<file path="config.mk">
export PLATFORM = ihp-sg13g2
export DESIGN_NAME = alu_share_ctrl
export DESIGN_NICKNAME = d
export VERILOG_FILES = /design/src/rtl/alu_share_ctrl.sv
export SDC_FILE = /design/constraint.sdc
export NUM_CORES = 1
export LEC_CHECK = 0
export BUFFER_PORTS_ARGS = -buffer_cell sg13g2_buf_4
export CORE_ASPECT_RATIO = 0.5
export CORE_MARGIN = 20
export CORE_UTILIZATION = 35
export CTS_CLUSTER_SIZE = 8
export DETAILED_ROUTE_END_ITERATION = 6
export GPL_TIMING_DRIVEN = 1
export SETUP_SLACK_MARGIN = 0.05
export SLEW_MARGIN = 40
export SYNTH_ARGS = -nofsm -noshare
export SYNTH_HDL_FRONTEND = slang
export SYNTH_SLANG_ARGS = --single-unit
</file>
<file path="constraint.sdc">
create_clock -name clk -period 1.2 [get_ports clk]
set_clock_uncertainty 0.1 [all_clocks]
set_input_delay 0.12 -clock clk [delete_from_list [all_inputs] [get_ports clk]]
set_output_delay 0.12 -clock clk [all_outputs]
set_load 0.03 [all_outputs]
</file>
<file path="src/rtl/alu_share_ctrl.sv">
// Round-robin sequencer sharing one combinational ALU between two requesters.
// Operands are registered toward the ALU; the result returns one cycle later.
module alu_share_ctrl #(
    parameter int W    = 8,
    parameter int SELW = 3
) (
    input  logic              clk,
    input  logic              rst,
    input  logic [1:0]        req_valid,
    output logic [1:0]        req_ready,
    input  logic [2*W-1:0]    req_a,
    input  logic [2*W-1:0]    req_b,
    input  logic [2*SELW-1:0] req_sel,
    output logic [1:0]        rsp_valid,
    input  logic [1:0]        rsp_ready,
    output logic [W-1:0]      rsp_r,
    output logic [W-1:0]      alu_a,
    output logic [W-1:0]      alu_b,
    output logic [SELW-1:0]   alu_sel,
    input  logic [W-1:0]      alu_r,
    output logic              busy,
    output logic [7:0]        op_count
);

    typedef enum logic [1:0] {
        IDLE,
        EXEC,
        RESP
    } state_t;

    state_t state;
    state_t state_nx;

    logic prio;
    logic id;
    logic gnt;
    logic accept;
    logic release_rsp;

    always_comb begin
        state_nx    = state;
        gnt         = prio;
        accept      = 1'b0;
        release_rsp = 1'b0;
        req_ready   = 2'b00;
        rsp_valid   = 2'b00;
        unique case (state)
            IDLE: begin
                // Fall back to the other side only when prio is idle.
                gnt    = req_valid[prio] ? prio : ~prio;
                accept = req_valid[gnt];
                if (accept) begin
                    req_ready = 2'b01 << gnt;
                    state_nx  = EXEC;
                end
            end
            EXEC: state_nx = RESP;
            RESP: begin
                rsp_valid = 2'b01 << id;
                if (rsp_ready[id]) begin
                    release_rsp = 1'b1;
                    state_nx    = IDLE;
                end
            end
            default: state_nx = IDLE;
        endcase
    end

    assign busy = (state != IDLE);

    always_ff @(posedge clk) begin
        if (rst) state <= IDLE;
        else     state <= state_nx;
    end

    always_ff @(posedge clk) begin
        if (rst) begin
            alu_a    <= '0;
            alu_b    <= '0;
            alu_sel  <= '0;
            rsp_r    <= '0;
            prio     <= 1'b0;
            id       <= 1'b0;
            op_count <= '0;
        end else begin
            if (accept) begin
                alu_a   <= gnt ? req_a[W +: W] : req_a[0 +: W];
                alu_b   <= gnt ? req_b[W +: W] : req_b[0 +: W];
                alu_sel <= gnt ? req_sel[SELW +: SELW]
                               : req_sel[0 +: SELW];
                id      <= gnt;
                prio    <= ~gnt;
            end
            if (state == EXEC)
                rsp_r <= alu_r;
            if (release_rsp)
                op_count <= op_count + 8'd1;
        end
    end

endmodule

</file>
<file path="ihp-sg13g2_excerpts/config.mk">
# From ihp-sg13g2/config.mk (excerpt)
# The design's config.mk overrides what is set with ?=.
export DONT_USE_CELLS += \
sg13g2_lgcp_1 \
sg13g2_sighold \
sg13g2_slgcp_1 \
sg13g2_dfrbp_2
export IO_PLACER_V ?= Metal2
export IO_PLACER_H ?= Metal3
export CORE_MARGIN ?= 17.5
export PLACE_DENSITY ?= 0.65
export MIN_ROUTING_LAYER    ?= Metal2
export MAX_ROUTING_LAYER    ?= Metal5
</file>
<file path="ihp-sg13g2_excerpts/tech.lef">
# From ihp-sg13g2/lef/sg13g2_tech.lef (excerpt)
LAYER Metal1
  TYPE ROUTING ;
  DIRECTION HORIZONTAL ;
  PITCH 0.42 ;
  WIDTH 0.16 ;
END Metal1
LAYER Metal2
  TYPE ROUTING ;
  DIRECTION VERTICAL ;
  PITCH 0.48 ;
  WIDTH 0.20 ;
END Metal2
LAYER Metal3
  TYPE ROUTING ;
  DIRECTION HORIZONTAL ;
  PITCH 0.42 ;
  WIDTH 0.20 ;
END Metal3
LAYER Metal4
  TYPE ROUTING ;
  DIRECTION VERTICAL ;
  PITCH 0.48 ;
  WIDTH 0.20 ;
END Metal4
LAYER Metal5
  TYPE ROUTING ;
  DIRECTION HORIZONTAL ;
  PITCH 0.42 ;
  WIDTH 0.20 ;
END Metal5
# From ihp-sg13g2/lef/sg13g2_stdcell.lef (excerpt)
SITE CoreSite
  CLASS CORE ;
  SIZE 0.48 BY 3.78 ;
END CoreSite
</file>
<file path="ihp-sg13g2_excerpts/setRC.tcl">
# From ihp-sg13g2/setRC.tcl (excerpt)
# kohm/um and pF/um, for estimates until the routed wires are extracted.
set_layer_rc -layer Metal2 -resistance 2.53519E-03 -capacitance 1.69121E-04
set_layer_rc -layer Metal3 -resistance 1.54329E-03 -capacitance 1.82832E-04
set_layer_rc -layer Metal4 -resistance 6.31424E-04 -capacitance 1.66454E-04
set_layer_rc -layer Metal5 -resistance 6.84051E-04 -capacitance 8.57431E-05
set_wire_rc -signal -resistance 2.07259E-03 -capacitance 1.73072E-04
set_wire_rc -clock -resistance 2.48603E-03 -capacitance 1.44812E-04
</file>
<file path="ihp-sg13g2_excerpts/cells.lib">
/* An excerpt, not the whole library; the values are those that the flow read. Cells: for some kinds
   of gate, the type with the most instances after synthesis. Some cells of the worst setup path
   after layout are included. Delay tables are given for some arcs of that path, cut to the rows and
   columns near its slews and loads. Further tables are examples, with their first few index points
   only. Other cells, attributes and tables are omitted. */
/* ihp-sg13g2/lib/sg13g2_stdcell_typ_1p20V_25C.lib */
library (sg13g2_stdcell_typ_1p20V_25C) {
  delay_model : table_lookup;
  capacitive_load_unit (1,pf);
  leakage_power_unit : "1pW";
  time_unit : "1ns";
  voltage_unit : "1V";
  nom_temperature : 25;
  nom_voltage : 1.2;
  operating_conditions (sg13g2_stdcell_typ_1p20V_25C) {
    process : 1;
    temperature : 25;
    voltage : 1.2;
  }
  lu_table_template (TIMING_DELAY_7x7ds1) {
    variable_1 : input_net_transition;
    variable_2 : total_output_net_capacitance;
  }
  power_lut_template (passive_POWER_7x1ds1) {
    variable_1 : input_transition_time;
  }
  cell (sg13g2_a21oi_1) {
    area : 9.072;
    cell_leakage_power : 114.477;
    pin (Y) {
      direction : "output";
      function : "!((A1*A2)+B1)";
      max_capacitance : 0.3;
    }
    pin (A1) {
      direction : "input";
      capacitance : 0.00301392;
    }
    pin (A2) {
      direction : "input";
      capacitance : 0.00304949;
    }
    pin (B1) {
      direction : "input";
      capacitance : 0.00287829;
    }
  }
  cell (sg13g2_buf_4) {
    area : 14.5152;
    pin (X) {
      direction : "output";
      function : "A";
      max_capacitance : 1.2;
      timing () {
        related_pin : "A";
        timing_sense : positive_unate;
        timing_type : combinational;
        cell_rise (TIMING_DELAY_7x7ds1) {
          index_1 ("0.0186, 0.0966");
          index_2 ("0.001, 0.0936");
          values ( \
            "0.0708627, 0.146472", \
            "0.112562, 0.189354" \
          );
        }
      }
    }
    pin (A) {
      direction : "input";
      capacitance : 0.00370215;
    }
  }
  cell (sg13g2_buf_8) {
    area : 23.5872;
    pin (X) {
      direction : "output";
      function : "A";
      max_capacitance : 2.4;
      timing () {
        related_pin : "A";
        timing_sense : positive_unate;
        timing_type : combinational;
        cell_rise (TIMING_DELAY_7x7ds1) {
          index_1 ("0.0186, 0.0966, 0.174");
          index_2 ("0.001, 0.1872");
          values ( \
            "0.0558704, 0.128711", \
            "0.0936785, 0.167695", \
            "0.118276, 0.194256" \
          );
        }
      }
    }
    pin (A) {
      direction : "input";
      capacitance : 0.00856578;
    }
  }
  cell (sg13g2_dfrbpq_1) {
    area : 48.9888;
    cell_leakage_power : 510.516;
    pin (Q) {
      direction : "output";
      function : "IQ";
      max_capacitance : 0.3;
    }
    pin (CLK) {
      direction : "input";
      capacitance : 0.00276968;
      internal_power () {
        rise_power (passive_POWER_7x1ds1) {
          index_1 ("0.0186, 0.0966");
          values ( \
            "0.0110468, 0.0106605" \
          );
        }
      }
    }
    pin (D) {
      direction : "input";
      capacitance : 0.00141962;
    }
    pin (RESET_B) {
      direction : "input";
      capacitance : 0.00508666;
    }
    ff (IQ,IQN) {
      clear : "RESET_B'";
      clocked_on : "CLK";
      next_state : "D";
    }
  }
  cell (sg13g2_dfrbpq_2) {
    area : 50.8032;
    pin (Q) {
      direction : "output";
      function : "IQ";
      max_capacitance : 0.6;
      timing () {
        related_pin : "CLK";
        timing_sense : non_unate;
        timing_type : rising_edge;
        cell_rise (TIMING_DELAY_7x7ds1) {
          index_1 ("0.0186, 0.0966, 0.174");
          index_2 ("0.001, 0.0468, 0.078");
          values ( \
            "0.167479, 0.239245, 0.282804", \
            "0.205028, 0.276785, 0.320311", \
            "0.230715, 0.302456, 0.345941" \
          );
        }
      }
    }
    pin (CLK) {
      direction : "input";
      capacitance : 0.00277906;
    }
    pin (D) {
      direction : "input";
      capacitance : 0.00142328;
    }
    pin (RESET_B) {
      direction : "input";
      capacitance : 0.00513072;
    }
    ff (IQ,IQN) {
      clear : "RESET_B'";
      clocked_on : "CLK";
      next_state : "D";
    }
  }
  cell (sg13g2_inv_1) {
    area : 5.4432;
    cell_leakage_power : 63.0032;
    pin (Y) {
      direction : "output";
      function : "!(A)";
      max_capacitance : 0.3;
    }
    pin (A) {
      direction : "input";
      capacitance : 0.00286745;
    }
  }
  cell (sg13g2_nand2_1) {
    area : 7.2576;
    cell_leakage_power : 81.2456;
    pin (Y) {
      direction : "output";
      function : "!(A*B)";
      max_capacitance : 0.3;
    }
    pin (A) {
      direction : "input";
      capacitance : 0.00288593;
    }
    pin (B) {
      direction : "input";
      capacitance : 0.00297812;
    }
  }
  cell (sg13g2_nor2b_1) {
    area : 9.072;
    pin (Y) {
      direction : "output";
      function : "!(A+!B_N)";
      max_capacitance : 0.3;
      timing () {
        related_pin : "B_N";
        timing_sense : positive_unate;
        timing_type : combinational;
        cell_rise (TIMING_DELAY_7x7ds1) {
          index_1 ("0.0186, 0.0966");
          index_2 ("0.001, 0.0234, 0.039");
          values ( \
            "0.0718906, 0.203199, 0.292994", \
            "0.105429, 0.236985, 0.327056" \
          );
        }
      }
    }
    pin (A) {
      direction : "input";
      capacitance : 0.00292348;
    }
    pin (B_N) {
      direction : "input";
      capacitance : 0.00226593;
    }
  }
  cell (sg13g2_nor2b_2) {
    area : 12.7008;
    pin (Y) {
      direction : "output";
      function : "!(A+!B_N)";
      max_capacitance : 0.6;
      timing () {
        related_pin : "B_N";
        timing_sense : positive_unate;
        timing_type : combinational;
        cell_rise (TIMING_DELAY_7x7ds1) {
          index_1 ("0.0186, 0.0966, 0.174");
          index_2 ("0.001, 0.0468");
          values ( \
            "0.0785573, 0.213982", \
            "0.116584, 0.252127", \
            "0.14183, 0.278166" \
          );
        }
      }
    }
    pin (A) {
      direction : "input";
      capacitance : 0.00567165;
    }
    pin (B_N) {
      direction : "input";
      capacitance : 0.00268047;
    }
  }
  cell (sg13g2_o21ai_1) {
    area : 9.072;
    cell_leakage_power : 126.64;
    pin (Y) {
      direction : "output";
      function : "!((A1+A2)*B1)";
      max_capacitance : 0.3;
    }
    pin (A1) {
      direction : "input";
      capacitance : 0.00337155;
    }
    pin (A2) {
      direction : "input";
      capacitance : 0.0033406;
    }
    pin (B1) {
      direction : "input";
      capacitance : 0.00320963;
    }
  }
}
</file>
* Cells and area after synthesis, for the excerpt's cell types
** Instances and area
- dfrbpq_1 :: count 39, total area 1910.6 um^2
- nand2_1 :: count 33, total area 239.5 um^2
- a21oi_1 :: count 24, total area 217.7 um^2
- o21ai_1 :: count 12, total area 108.9 um^2
- inv_1 :: count 10, total area 54.4 um^2
- nor2b_1 :: count 4, total area 36.3 um^2
- buf_4 :: count 2, total area 29.0 um^2
- nor2b_2 :: count 1, total area 12.7 um^2
- types not in the excerpt (21) :: count 69, total area 758.0 um^2
- all cells :: count 194, total area 3367.1 um^2

* Worst setup path after layout, arc by arc
With extracted wires. A load is pins plus wire; the timer also models wire resistance, so a delay can differ from the table's value at that load.
** Launch
- Path kind :: reg-to-output
- Launch clock arrival :: 0.2174 ns
** Arc by arc
- dfrbpq_2 :: pins CLK -> Q, transitions rise -> rise, wire delay to the input 0.0000 ns, slew at the input 0.0430 ns, load capacitance 0.0177 pF, cell delay 0.2054 ns
- nor2b_2 :: pins B_N -> Y, transitions rise -> rise, wire delay to the input 0.0000 ns, slew at the input 0.0486 ns, load capacitance 0.0148 pF, cell delay 0.1339 ns
- buf_8 :: pins A -> X, transitions rise -> rise, wire delay to the input 0.0003 ns, slew at the input 0.0785 ns, load capacitance 0.0102 pF, cell delay 0.0885 ns
- nor2b_1 :: pins B_N -> Y, transitions rise -> rise, wire delay to the input 0.0001 ns, slew at the input 0.0216 ns, load capacitance 0.0045 pF, cell delay 0.0935 ns
- buf_4 :: pins A -> X, transitions rise -> rise, wire delay to the input 0.0000 ns, slew at the input 0.0599 ns, load capacitance 0.0372 pF, cell delay 0.1224 ns
** At the end point
- Arrival time :: 0.8622 ns
- Data required time :: 0.9800 ns
- Setup slack :: 0.1178 ns

==> results.json <==
{
  "outcome": "completed",
  "synth_comb_area_leader": "simple AND/OR/NAND/NOR gates",
  "yosys.cell_types.count": 29,
  "powerDensity_nw_per_um2": 549,
  "cp_slowest_cell": "dfrbpq_2",
  "report.final.hold_viol_count": 0,
  "syn_inst": 194,
  "worst_slack_ns": 0.118,
  "fin_tns_setup_ns": 0,
  "worstSetupPathType": "reg -> out",
  "insertion_delay_ns": 0.22,
  "fmax_mhz": 924,
  "fin_hold_ws_ns": 0.0255,
  "combinationalPowerShare_pct": 19.9,
  "p_seq_share_pct": 61.8,
  "p_leak_uw": 0.248,
  "critPathLaunchType": "flip-flop",
  "synth.most_common_cell": "dfrbpq_1",
  "final_layout_size_suffix_gt1_share_pct": 31.2,
  "first_iter_violations": 81,
  "vias": 1885,
  "intPower_uw": 2480,
  "seq_area_frac_synth_pct": 56.7,
  "synth-main-ff-cell": "dfrbpq_1",
  "timing.critical_path.max_delay_family": "simple AND/OR/NAND/NOR gates",
  "routed_wirelength_microns": 8820,
  "yosys.area_share.simple_pct": 19.1,
  "cp_cell_sequence": "nor2b_2 -> buf_8 -> nor2b_1 -> buf_4",
  "p_sw_uw": 624,
  "rsz0062_at_grt": "true",
  "coreArea_sq_um": 8880,
  "timing.final.crit_share_pct": 90.2,
  "slowest_delay_ns": 0.21,
  "p_sw_share_pct": 20.1,
  "fill_cells": 455,
  "clockBufferDepth": 2,
  "die_area_sq_um": 19500,
  "final_cells": 375,
  "cts_num_sinks": 39,
  "tap_cells": 0,
  "syn_to_final_growth_pct": 67.9,
  "finalSetupViolCount": 0,
  "syn_area_sq_um": 3370,
  "synth_top_cell_by_area": "dfrbpq_1",
  "fin_util_pct": 63.6,
  "die_w_microns": 179,
  "finalNetCount": 428,
  "cts_tree": "done",
  "hold_class": "in -> reg",
  "drv_fanout": 0,
  "die_h_microns": 109,
  "synth_compound_area_share_pct": 16.7,
  "io_buffers": 91,
  "antenna_found_initial": 0,
  "synth_commonest_cells": "dfrbpq_1, nand2_1, a21oi_1, o21ai_1, a22oi_1",
  "drc": 0,
  "synth_top_area_share_pct": 56.7,
  "required_ns": 0.98,
  "wire_per_inst_microns": 23.5,
  "clkTransAtPathRegs_ns": 0.04,
  "maxSlewHeadroom_pct": 89.8,
  "dp_hpwl_microns": 7010,
  "viasPerCell": 5.03,
  "drv_slew": 0,
  "dr.pass1.iters": 6,
  "ir_worst_vdd_uv": 7500,
  "pin_count": 92,
  "cts-root-buf": "buf_4",
  "tightest_slew_ns": 0.255,
  "grt_max_degree": 9,
  "grt_pass1_vias": 1980,
  "clockPowerShare_pct": 18.3,
  "cp-end-kind": "output pin",
  "worstPathBufferInverterCount": 2,
  "synth_seq_cells": 39,
  "synth_mux_area_share_pct": 0.593,
  "grt-ovfl-total": 0,
  "dp.cells": 334,
  "htreeDepth": 3,
  "rows": 17,
  "synth_xor_area_share_pct": 2.16,
  "antenna_left": 0,
  "max-cap-violations": 0,
  "start_util_pct": 37.9,
  "min_period_ns": 1.08,
  "avgSynthCellArea_sq_um": 17.4,
  "dp_slack_ns": 0.118,
  "place_congestion": 0.490,
  "cts_buffers": 9,
  "diodes": 0,
  "track_usage_pct": 6.10,
  "worstPathArrival_ns": 0.86,
  "grt_pass1_wl_microns": 13400,
  "ys_warn_count": 1,
  "synthTopCellsByArea": "dfrbpq_1, nand2_1, a21oi_1",
  "critPathMaxFanout": 4
}
==> path summary, 6_finish.rpt <==
check / from / to / slack [ns] / cells past startpoint
max: state[1] / rsp_valid[0] / 0.12 / 4
min: req_a[12] / alu_a[4] / 0.03 / 3
max reg2reg: state[1] / op_count[4] / 0.13 / 6
min reg2reg: rsp_r[4] / rsp_r[4] / 0.20 / 2
==> cells in the final DEF (no fill, tap or decap), types with 3 or more instances in the layout <==
cell type / n
buf_4: 98
nand2_1: 33
inv_1: 11
a21oi_1: 24
buf_2: 7
buf_8: 5
o21ai_1: 12
nand3_1: 3
tiehi: 39
xor2_1: 4
buf_1: 23
nor2b_1: 4
a221oi_1: 8
a22oi_1: 11
dfrbpq_1: 37
nand3b_1: 8
dlygate4sd3_1: 20
nor2_1: 8
==> metal layers <==
metal   wire length [microns]  track usage, %
Metal5                      0               0
Metal4                     86               0
Metal3                   3210            8.31
Metal2                   5530            17.0
==> final cells by class <==
cell class / instances / area (sq um) / share of cell area (%)
Clock buffer: 9 / 131 / 2.31
Clock inverter: 1 / 5.44 / 0.0963
Inverter: 10 / 54.4 / 0.963
Multi-Input combinational cell: 133 / 1300 / 23.0
Sequential cell: 39 / 1910 / 33.9
Tie cell: 39 / 283 / 5.01
Timing Repair Buffer: 144 / 1970 / 34.8
==> worst register-to-register path: stages (launching register included) <==
cell	delay, ns
dfrbpq_2	0.21
nor2b_2	0.13
buf_1	0.10
nand3_1	0.07
buf_2	0.12
or3_1	0.16
a21oi_1	0.07
==> cell families (layout without fill, tap and decap cells) <==
logic type | after synthesis | after routing
xor gates and xnor gates | 5 | 5
DFF | 39 | 39
muxes | 1 | 1
AOI/OAI and AO/OA | 55 | 55
and+or+nand+nor | 72 | 72
other | 1 | 39
buffers and inverters | 21 | 164
==> what timing repair did <==
| item | in CTS | in global routing |
|---|---|---|
| pin swaps | 3 | 3 |
| hold buffers | 20 | 0 |
| gates cloned | 0 | 0 |
| gates resized for setup | 6 | 13 |
| setup buffers | 5 | 6 |
| hold endpoints to repair | 22 | 0 |
| setup endpoints to repair | 4 | 27 |
==> stage by stage <==
stage	power [uW]	cell area (sq um)
3_3_place_gp	2460	5030
6_report	3100	5650
3_5_place_dp	2470	5030
4_1_cts	3080	5540
5_1_grt	3220	5650
2_1_floorplan	2190	3640
==> power groups by stage <==
stage	logic (uW)	clock network, uW	registers [uW]
floorplan	183	0	2000
global placement	525	0	1930
detailed placement	531	0	1930
CTS	587	581	1920
global route	666	636	1920
finish	618	568	1920
==> state kept, by name (all words and copies together), names as in the netlist <==
signal / flops
alu_a: 8
alu_b: 8
alu_sel: 3
id: 1
op_count: 8
prio: 1
rsp_r: 8
state: 2
Note: power is estimated with default switching activity, not from simulation.
